$ cat src/rtl/reg_read_stage.sv
// Register-read stage: reads source operands from the PRF (with writeback bypass)
// and hands micro-ops to execute through a registered output plus a one-entry skid.
module reg_read_stage #(
  parameter  int NUM_PREGS = 64,
  parameter  int XLEN      = 32,
  parameter  int NUM_WB    = 2,
  parameter  int UOP_W     = 16,
  parameter  int ROB_W     = 5,
  localparam int PW        = $clog2(NUM_PREGS)
) (
  input  logic                   clk,
  input  logic                   rst,
  input  logic                   flush,
  input  logic                   iss_valid,
  output logic                   iss_ready,
  input  logic [PW-1:0]          iss_src1_reg,
  input  logic [PW-1:0]          iss_src2_reg,
  input  logic [PW-1:0]          iss_dst_reg,
  input  logic [UOP_W-1:0]       iss_uop,
  input  logic [ROB_W-1:0]       iss_rob_idx,
  output logic [PW-1:0]          prf_src1_reg,
  output logic [PW-1:0]          prf_src2_reg,
  input  logic [XLEN-1:0]        prf_src1_val,
  input  logic [XLEN-1:0]        prf_src2_val,
  input  logic [NUM_WB-1:0]      wb_valid,
  input  logic [NUM_WB*PW-1:0]   wb_dst_reg,
  input  logic [NUM_WB*XLEN-1:0] wb_val,
  output logic                   ex_valid,
  input  logic                   ex_ready,
  output logic [XLEN-1:0]        ex_src1_val,
  output logic [XLEN-1:0]        ex_src2_val,
  output logic [PW-1:0]          ex_dst_reg,
  output logic [UOP_W-1:0]       ex_uop,
  output logic [ROB_W-1:0]       ex_rob_idx
);

  typedef struct packed {
    logic [XLEN-1:0]  s1;
    logic [XLEN-1:0]  s2;
    logic [PW-1:0]    dst;
    logic [UOP_W-1:0] uop;
    logic [ROB_W-1:0] rob;
  } ent_t;

  typedef enum logic [1:0] {S_EMPTY, S_FULL, S_SKID} state_t;

  state_t r_state;
  ent_t   r_out, r_skid;
  logic   r_iss_ready;

  state_t w_nxt;
  ent_t   w_new;
  logic   w_accept, w_xfer, w_hit1, w_hit2;

  assign prf_src1_reg = iss_src1_reg;
  assign prf_src2_reg = iss_src2_reg;
  assign iss_ready    = r_iss_ready;
  assign ex_valid     = (r_state != S_EMPTY);
  assign w_accept     = iss_valid && r_iss_ready && !flush;
  assign w_xfer       = ex_valid && ex_ready;

  assign ex_src1_val = r_out.s1;
  assign ex_src2_val = r_out.s2;
  assign ex_dst_reg  = r_out.dst;
  assign ex_uop      = r_out.uop;
  assign ex_rob_idx  = r_out.rob;

  // Lowest-index writeback port wins; preg 0 always reads zero.
  always_comb begin
    w_new.s1  = prf_src1_val;
    w_new.s2  = prf_src2_val;
    w_new.dst = iss_dst_reg;
    w_new.uop = iss_uop;
    w_new.rob = iss_rob_idx;
    w_hit1    = 1'b0;
    w_hit2    = 1'b0;
    for (int p = 0; p < NUM_WB; p++) begin
      if (!w_hit1 && wb_valid[p] && wb_dst_reg[p*PW +: PW] == iss_src1_reg) begin
        w_new.s1 = wb_val[p*XLEN +: XLEN];
        w_hit1   = 1'b1;
      end
      if (!w_hit2 && wb_valid[p] && wb_dst_reg[p*PW +: PW] == iss_src2_reg) begin
        w_new.s2 = wb_val[p*XLEN +: XLEN];
        w_hit2   = 1'b1;
      end
    end
    if (iss_src1_reg == '0) w_new.s1 = '0;
    if (iss_src2_reg == '0) w_new.s2 = '0;
  end

  always_comb begin
    w_nxt = r_state;
    case (r_state)
      S_EMPTY: if (w_accept) w_nxt = S_FULL;
      S_FULL: begin
        if (w_accept && !w_xfer)      w_nxt = S_SKID;
        else if (!w_accept && w_xfer) w_nxt = S_EMPTY;
      end
      S_SKID:  if (w_xfer) w_nxt = S_FULL;
      default: w_nxt = S_EMPTY;
    endcase
    if (flush) w_nxt = S_EMPTY;
  end

  always_ff @(posedge clk) begin
    if (rst) begin
      r_state     <= S_EMPTY;
      r_iss_ready <= 1'b0;
      r_out       <= '0;
      r_skid      <= '0;
    end else begin
      r_state     <= w_nxt;
      r_iss_ready <= (w_nxt != S_SKID);
      if (!flush) begin
        case (r_state)
          S_EMPTY: if (w_accept) r_out <= w_new;
          S_FULL: begin
            if (w_accept && w_xfer) r_out  <= w_new;
            else if (w_accept)      r_skid <= w_new;
          end
          S_SKID:  if (w_xfer) r_out <= r_skid;
          default: ;
        endcase
      end
    end
  end

endmodule

$ cat config.mk
export PLATFORM = asap7
export DESIGN_NAME = reg_read_stage
export DESIGN_NICKNAME = d
export VERILOG_FILES = /design/src/rtl/reg_read_stage.sv
export SDC_FILE = /design/constraint.sdc
export NUM_CORES = 1
export LEC_CHECK = 0
export ABC_AREA = 1
export BUFFER_PORTS_ARGS = -buffer_cell BUFx2_ASAP7_75t_R
export CORE_AREA = 1 1 16.6 22.9
export CORNER = TC
export CTS_CLUSTER_SIZE = 25
export DETAILED_ROUTE_END_ITERATION = 10
export DIE_AREA = 0 0 17.6 23.9
export GPL_ROUTABILITY_DRIVEN = 0
export PLACE_DENSITY = 0.82
export SLEW_MARGIN = 20
export SYNTH_ARGS = -nofsm -noshare
export SYNTH_HDL_FRONTEND = slang
export SYNTH_SLANG_ARGS = --single-unit
$ cat constraint.sdc
# times in ps, capacitances in fF
create_clock -name clk -period 368 [get_ports clk]
set_input_delay 36.8 -clock clk [delete_from_list [all_inputs] [get_ports clk]]
set_output_delay 36.8 -clock clk [all_outputs]
set_load 1 [all_outputs]
**Yosys cells after proc, flatten, opt, wreduce, memory -nomap -nowiden**

Cells that the tools add are included.

- Reduce and logical (&&, ||, !) cells: 24
- Equal/unequal tests: 10
- Bitwise logic cells: 2
- Muxes and demuxes: 18

Operators with widths:

| kind | number |
|---|---|
| 91-bit 2-to-1 mux | 3 |
| 91-bit case mux with 3 select lines | 1 |
| 32-bit 2-to-1 mux | 6 |
| 6-bit == test | 4 |
| 1-bit logical AND | 12 |
| 6-bit zero test | 2 |
| 2-bit 2-to-1 mux | 5 |
| 2-bit != test (second input constant) | 4 |
| 2-bit case mux with 3 select lines | 1 |
| 1-bit zero test | 5 |
| 5-bit AND reduction | 1 |
| 4-bit AND reduction | 1 |
| 3-bit nonzero test | 1 |
| 2-bit by 1-bit == test with 1-bit output (second input constant) | 1 |
| 2-bit == test (second input constant) | 1 |
| 2-bit zero test | 1 |
| 1-bit 2-to-1 mux | 2 |
| 1-bit inverter | 2 |
| 2-bit nonzero test | 1 |

- Flip-flop bits (word level): 185
- Input bits: 186
- Output and inout port bits: 105
- Word-level logic and storage cells: 66

**Depth between registers and ports, before layout**

Gate-level depths: netlist (run 1).

- Depth in word-level cells: 10
- Depth in mapped cells: 11
- Depth with buffers taken out: 10

**Least setup slack after synthesis (run 1)**

No wires, ideal clock.

- Kind: input port to flip-flop
- From: input iss_src2_reg[3]
- To: register r_out (netlist bit ex_src2_val[0])
- Path buffers: 2
- Arrival: 251.7 ps
- Required time: 347.4 ps
- Stages on the path: 10
- Slack: 95.7 ps
- Library setup time: 20.6 ps
- Path through: BUFx3 > XNOR2x2 > NAND2x1 > NOR2x2 > BUFx2 > AOI21x1 > NOR2x1 > NAND2x1 > NAND3x1 > AOI21x1

- Longest elaborated chain between the ends: 10
- Elaborated cells on any way between the ends: 14
- Classes of those cells: eq/ne (2); mux (7); reduce/logical (5)

Ends and longest elaborated chain:

| what | line | RTL |
|---|---|---|
| start, declared | 17 | `input logic [PW-1:0] iss_src2_reg,` |
| 6-bit == test | 82 | `if (!w_hit2 && wb_valid[p] && wb_dst_reg[p*PW +: PW] == iss_src2_reg) begin` |
| 1-bit logical AND | 82 |  |
| 1-bit 2-to-1 mux | 82 |  |
| 1-bit zero test | 82 |  |
| 1-bit logical AND (2 in series) | 82 |  |
| 32-bit 2-to-1 mux | 82 |  |
| 32-bit 2-to-1 mux * | 88 | `if (iss_src2_reg == '0) w_new.s2 = '0;` |
| 91-bit 2-to-1 mux, on equally long branches | 118, 116 |  |
| 91-bit case mux with 3 select lines * | 115 | `case (r_state)` |
| end signal, assigned | 116 | `S_EMPTY: if (w_accept) r_out <= w_new;` |
| end signal, assigned | 118 | `if (w_accept && w_xfer) r_out <= w_new;` |
| end signal, assigned | 121 | `S_SKID: if (w_xfer) r_out <= r_skid;` |
| end, declared | 48 | `ent_t r_out, r_skid;` |

Mark *: on every way between the ends. The rest lies on a longest branch, timed or not. The select of a mux whose other input is x is not followed.
A chain may end at the register's enable or synchronous reset.

**Final worst setup path (run 1)**

- From: register r_state[0]
- To: register r_out (netlist bit ex_dst_reg[2])

- Longest elaborated chain between the ends: 5
- Elaborated cells on any way between the ends: 12
- Classes of those cells: eq/ne (5); mux (1); reduce/logical (6)

Ends and longest elaborated chain:

| what | line | RTL |
|---|---|---|
| start, declared | 47 | `state_t r_state;` |
| start signal, assigned | 112 | `r_state <= w_nxt;` |
| 2-bit nonzero test | 58 | `assign ex_valid = (r_state != S_EMPTY);` |
| 1-bit logical AND | 60 | `assign w_xfer = ex_valid && ex_ready;` |
| 1-bit logical AND | 118 |  |
| 2-bit != test (no line) | n/a |  |
| 5-bit AND reduction (no line) | n/a |  |

Several ways; a longest one is shown, not always the timed one.

==> impl_metrics.json, run 1 <==
{
  "clock_power_share": 0.437,
  "syn_inst": 1604,
  "post_drt_wl_per_cell_um": 2.284,
  "ys_warn_count": 1,
  "relSlewSlack": 0.4479,
  "ys_ff_latch": 185,
  "r2r_start": "r_state[0]",
  "initial_utilization": 0.5648,
  "ioPinCount": 291,
  "p_int_w": 0.001188,
  "p_comb_frac": 0.178,
  "power.switching_w": 0.0004293,
  "netlist_area_um2": 189.7,
  "fp-row-count": 80,
  "worstReg2RegEnd": "ex_dst_reg[2]",
  "die_height_um": 23.90,
  "cts_sinks": 185,
  "endpoint_kind": "flop",
  "wl_m4_um": 601,
  "largest_register_ffs": 91,
  "grt_usage": 0.1342,
  "drt-total-wl_mm": 4.600,
  "worst_slack_ps": 43.53,
  "synth_compound_area_frac": 0.3222,
  "synth_cell_types": 29,
  "crit_fanout": 27,
  "hp-class": "in -> reg",
  "syn_nets": 1790,
  "synth_comb_area_leader": "compound AO/OA/AOI/OAI gates",
  "cp_data_arrival_time_ps": 385,
  "layoutNonFillerInstCount": 2014,
  "hold_buffers": 28,
  "vias": 14580,
  "grt_pass1_wl_mm": 7.216,
  "ys_seq_area_frac": 0.2844,
  "fin_tns_setup_ps": 0,
  "period_minus_slack_ps": 324.5,
  "ant_nets": 0,
  "setup_viol": 0,
  "clockBufferDepth": 2,
  "place_hpwl_mm": 3.348,
  "drive_gt1_frac": 0.2994,
  "antennaDiodeCount": 0,
  "cts_tree": "built",
  "grt_max_degree": 92,
  "yosys.area_share.adder": 0,
  "drv_cap": 0,
  "fin_crit_sh": 0.8817,
  "areaGrowthSynthToFinish_pct": 15.85,
  "cts_max_level": 4,
  "pwr-share-seq": 0.385,
  "ir_worst_vdd_mv": 5.198,
  "cts_made_buffers": 17,
  "clock.fmax_ghz": 3.082,
  "core-area_um2": 335.9,
  "synth_xor_area_frac": 0.01944,
  "place_ws_ps": 27.84,
  "drt_iter0_markers": 178,
  "cts_root_buf": "BUFx8",
  "reg2reg_depth": 8,
  "wl_m2_mm": 1.515,
  "clkLatencyLatePin_ps": 80,
  "leakagePower_nw": 188.9,
  "postCtsSetupBuffers": 0,
  "synth-simple-area-share": 0.2600,
  "worst_pin_slew_ps": 176.7,
  "hold_depth": 3,
  "drc": 0,
  "max_flop_register": "r_skid",
  "drt-vias-per-instance": 7.240,
  "finalClockSkew_ps": 5.448,
  "placed_cells": 1955,
  "cp.required_ps": 428,
  "avgSynthCellArea_um2": 0.1183,
  "swShare": 0.2655,
  "final-hold-violation-count": 0,
  "first_pass_iters": 5,
  "m3_wirelength_mm": 2.311,
  "clk_pin_slew_ps": 14,
  "min_to": "r_state[0]",
  "nNetsFinal": 2028,
  "slew_violations": 0,
  "hp-start": "flush",
  "dieWidth_um": 17.60,
  "rsz0062_at_grt": "false",
  "status": "finished, final reports clean",
  "portBuffers": 290,
  "ctsResizeCount": 0,
  "grt_pass1_vias": 14140,
  "dieArea_um2": 420.6,
  "critPathKind": "reg -> reg",
  "grt-ovfl-total": 0,
  "power.total_w": 0.001617,
  "p_per_area_nw_per_um2": 7358,
  "startpoint_type": "flop",
  "rrSetupSlack_ps": 44
}
## power groups by stage
stage / Sequential [W] / Clock (W) / Combinational [W]
4_1_cts: 0.000623 / 0.000709 / 0.000288
5_1_grt: 0.000623 / 0.000729 / 0.000301
6_report: 0.000623 / 0.000706 / 0.000288
3_5_place_dp: 0.000640 / 0 / 0.000282
3_3_place_gp: 0.000640 / 0 / 0.000280
2_1_floorplan: 0.000639 / 0 / 0.000211
## area by class of cell
type	count	area, um2
well taps	160	4.666
clock buffers	27	7.757
multi-input cells	1034	114.1
inverters	249	11.02
fillers	1738	116.1
repair buffers	355	27.67
clock inverters	4	0.5978
flip-flops and latches	185	53.95
## Yosys cell counts (all sizes together)
library cell	number	share of area
NAND3	68	0.059
AND5	1	0.00061
AO21	157	0.072
DFFHQN	185	0.28
OA211	29	0.018
AOI211	2	0.0018
XNOR2	15	0.013
AND2	2	0.00092
INV	249	0.058
OAI22	3	0.0023
AOI21	286	0.18
NOR2	87	0.041
NAND2	210	0.10
BUF	136	0.056
OA21	92	0.049
OR3	3	0.0014
OR4	1	0.00054
OAI21	4	0.0025
XOR2	8	0.0068
NOR3	66	0.056
## layout by cell type, fill, tap and decap left out, types with 3 or more instances in the layout
cell | synthesis | layout
AO21x1 | 157 | 157
AOI21x1 | 286 | 286
BUFx16f | 0 | 16
BUFx2 | 108 | 319
BUFx24 | 0 | 4
BUFx3 | 13 | 17
BUFx4f | 5 | 3
BUFx6f | 1 | 19
DFFHQNx1 | 185 | 185
INVx1 | 246 | 244
INVx3 | 0 | 3
NAND2x1 | 196 | 196
NAND2x2 | 14 | 14
NAND3x1 | 66 | 66
NOR2x1 | 85 | 85
NOR3x1 | 66 | 66
OA211x2 | 29 | 29
OA21x2 | 92 | 92
OAI21x1 | 4 | 4
OAI22x1 | 3 | 3
OR3x1 | 3 | 3
XNOR2x2 | 15 | 15
XOR2x2 | 8 | 8
## worst max-delay path, stage by stage, from the launching register on
cell	delay, ps
DFFHQNx1	67
INVx1	23
OA21x2	30
AO21x1	24
NOR2x1	21
INVx3	30
BUFx3	52
AO21x1	36
AOI21x1	14
## per-layer routing
metal,share of wire,up-vias,global-route usage
M1,-,5660,-
M2,0.33,7753,0.2893
M3,0.50,1020,0.2812
M4,0.13,148,0.04493
M5,0.037,0,0.03752
M6,0,0,0
M7,0,-,0
## per-stage QoR
step                      area (um2)  hold WS (ps)  utilization
final                          219.8         5.753       0.6543
after global routing           219.8        0.9958       0.6543
after CTS                      219.8        0.9727       0.6543
after detailed placement       209.4         65.71       0.6234
after global placement         209.4         65.53       0.6234
after floorplan                189.7         56.20            -
## worst max-delay path by stage
stage | depth (start not counted) | slack [ps] | endpoint | start
2_1_floorplan | 10 | 96 | ex_src2_val[0] | iss_src2_reg[3]
3_3_place_gp | 10 | 33 | ex_src2_val[12] | iss_src2_reg[1]
3_5_place_dp | 10 | 28 | ex_src2_val[14] | iss_src2_reg[1]
4_1_cts | 8 | 44 | ex_dst_reg[0] | r_state[0]
5_1_grt | 8 | 34 | ex_dst_reg[4] | r_state[0]
6_report | 8 | 44 | ex_dst_reg[2] | r_state[0]
## kinds of logic (layout without fill, tap and decap cells)
| logic type | Yosys count | after routing |
|---|---|---|
| and+or+nand+nor | 438 | 438 |
| xor gates and xnor gates | 23 | 23 |
| DFF | 185 | 185 |
| buffers and inverters | 385 | 635 |
| AOI/OAI and AO/OA | 573 | 573 |
(Power assumes the default switching activity.)
==> run 2, diff against run 1 <==
--- a/config.mk
+++ b/config.mk
@@ -7,13 +7,14 @@
 export LEC_CHECK = 0
 export ABC_AREA = 1
 export BUFFER_PORTS_ARGS = -buffer_cell BUFx2_ASAP7_75t_R
-export CORE_AREA = 1 1 16.6 22.9
+export CORE_AREA = 1.5 1.5 17.1 23.4
 export CORNER = TC
 export CTS_CLUSTER_SIZE = 25
 export DETAILED_ROUTE_END_ITERATION = 10
-export DIE_AREA = 0 0 17.6 23.9
+export DIE_AREA = 0 0 18.6 24.9
 export GPL_ROUTABILITY_DRIVEN = 0
 export PLACE_DENSITY = 0.82
+export SETUP_SLACK_MARGIN = 30.0
 export SLEW_MARGIN = 20
 export SYNTH_ARGS = -nofsm -noshare
 export SYNTH_HDL_FRONTEND = slang
==> run 2 against run 1 <==
Compared with the run above:
- routed wire length increased by 2.2%
- sequential cell count stayed put
- clock-buffer cell count decreased by 3
- clock power is 2% lower
- setup slack worse by 2.0 ps
- final area increased by 0.70%
- cell count rose by 0.40%
- worst hold slack worse by 0.19 ps
- core utilization grew 0.46 points
- register-to-register slack got worse by 2 ps
- largest power group unchanged
- highest routed layer unchanged
==> impl_metrics.json, run 2 (synthesis results as in run 1) <==
{
  "critPathKind": "reg -> reg",
  "path_delay_family": "buffers and inverters",
  "portBuffers": 290,
  "max_flop_register": "r_skid",
  "endpoint": "ex_src2_val[5]",
  "rsz0062_at_grt": "false",
  "grt_pass1_vias": 13780,
  "drc": 0,
  "core-area_um2": 335.9,
  "setup_viol": 0,
  "drt_iter0_markers": 216,
  "status": "finished, final reports clean",
  "grt_pass1_wl_mm": 7.221,
  "grt-ovfl-total": 0,
  "cp_num_cells": 8,
  "reg2reg_depth": 8,
  "cts_tree": "built",
  "areaGrowthSynthToFinish_pct": 16.67,
  "antennaDiodeCount": 0,
  "drt-vias-per-instance": 7.140,
  "dieArea_um2": 463.1,
  "cpMostUsedCell": "AO21x1",
  "cp.required_ps": 432,
  "cp_data_arrival_time_ps": 390,
  "post_drt_wl_per_cell_um": 2.324,
  "cts_max_level": 4,
  "place_hpwl_mm": 3.436,
  "vias": 14440,
  "r2r_start": "r_state[0]",
  "hold_ws_ps": 5.566,
  "hp-class": "in -> reg",
  "slew_violations": 0,
  "worst_pin_slew_ps": 168.3,
  "slowest_stage": "DFFHQNx1",
  "design_area_um2": 221.3,
  "first_pass_iters": 3,
  "dieWidth_um": 18.60,
  "layout_commonest_cell": "BUFx2",
  "relSlewSlack": 0.4741,
  "worstPathBufferInverterCount": 3,
  "nNetsFinal": 2035,
  "clk_pin_slew_ps": 14,
  "grt_usage": 0.1201,
  "final_cell_mix": "BUFx2 (319), AOI21x1 (286), INVx1 (244), NAND2x1 (196), DFFHQNx1 (185)",
  "initial_utilization": 0.5648,
  "path_cells": "INVx1 > OA21x2 > AO21x1 > NOR2x1 > INVx3 > BUFx6f > AO21x1 > AOI21x1",
  "ioPinCount": 291,
  "fin_crit_sh": 0.8873,
  "period_minus_slack_ps": 326.5,
  "die_height_um": 24.90,
  "ant_nets": 0,
  "crit_start": "r_state[0]",
  "max_stage_delay_ps": 65,
  "fp-row-count": 80,
  "p_per_area_nw_per_um2": 7262,
  "ir_worst_vdd_mv": 4.773,
  "leakagePower_nw": 192.4,
  "crit_fanout": 30,
  "n_fill_cell": 1703,
  "endpoint_kind": "flop",
  "grt_max_degree": 157,
  "cts_made_buffers": 17,
  "drv_cap": 0,
  "drt-total-wl_mm": 4.700,
  "startpoint_type": "flop",
  "worstReg2RegEnd": "ex_src2_val[5]",
  "final-hold-violation-count": 0,
  "clkLatencyLatePin_ps": 81,
  "fin_tns_setup_ps": 0,
  "finalClockSkew_ps": 7.525,
  "clockBufferDepth": 2,
  "clock.fmax_ghz": 3.063,
  "cts_sinks": 185,
  "dpl-instance-area_um2": 209.7,
  "drive_gt1_frac": 0.3024,
  "rrSetupSlack_ps": 41,
  "largest_register_ffs": 91,
  "cts_root_buf": "BUFx8"
}
-- run 2: cell types whose count changed in the layout (fill, tap and decap cells not counted) --
| cell | delta |
|---|---|
| INVx3 | +1 |
| INVx6 | +2 |
| BUFx24 | +1 |
| BUFx6f | +3 |
| BUFx4f | -3 |
| INVx5 | +1 |
| BUFx16f | +1 |
| BUFx10 | +1 |
| BUFx3 | +1 |
-- run 2: how the worst min path moves through the flow --
| stage | from | cells after the start | end |
|---|---|---|---|
| 4_1_cts | wb_val[44] | 5 | r_skid[71] |
| 3_3_place_gp | r_skid[64] | 2 | r_skid[64] |
| 5_1_grt | flush | 3 | r_state[0] |
| 3_5_place_dp | r_skid[58] | 2 | r_skid[58] |
| 6_report | flush | 3 | r_state[0] |
| 2_1_floorplan | iss_rob_idx[0] | 1 | r_skid[0] |
-- run 2: final cells by class --
class                           count  area [um2]  share of cell area
Multi-Input combinational cell   1034       114.1              0.5156
Clock inverter                      8       1.006            0.004545
Clock buffer                       24       7.173             0.03241
Timing Repair Buffer              362       29.39              0.1328
Tap cell                          160       4.666             0.02108
Inverter                          249       11.02             0.04980
Sequential cell                   185       53.95              0.2437
-- run 2: routing by layer --
metal,part of all wire,track usage,routed length (um)
M6,0,0,0
M4,0.13,0.04963,602
M5,0.037,0.03263,175
M7,0,0,0
M3,0.49,0.2477,2308
M2,0.34,0.2557,1613
-- run 2: repair_timing --
item                                   in CTS  in global routing
hold buffers                               27                  1
endpoints found under the hold margin      54                  1
setup endpoints to repair                   0                 44
setup buffers                               0                  4
gates resized for setup                     0                  5
-- run 2: stage by stage --
stage / power [W] / std cells / setup WS (ps) / utilization
6_report: 0.001607 / 2022 / 41.49 / 0.6589
5_1_grt: 0.001640 / 2022 / 33.69 / 0.6589
4_1_cts: 0.001608 / 2015 / 51.76 / 0.6545
3_5_place_dp: 0.0009223 / 1956 / 26.03 / 0.6243
3_3_place_gp: 0.0009193 / 1956 / 30.13 / 0.6243
2_1_floorplan: 0.0008495 / 1604 / 95.68 / -
-- run 2: power breakdown --
group          switching [W]  total (W)  internal, W  leakage (nW)
logic               0.000168   0.000291     0.000123           139
registers         0.00000724   0.000623     0.000615          40.7
clock network       0.000265   0.000694     0.000429          12.3
total               0.000440    0.00161      0.00117           192
-- run 2: worst min-delay path, cell delays in order --
cell and delay, ps:
BUFx2 17, AOI211x1 10, OA211x2 32
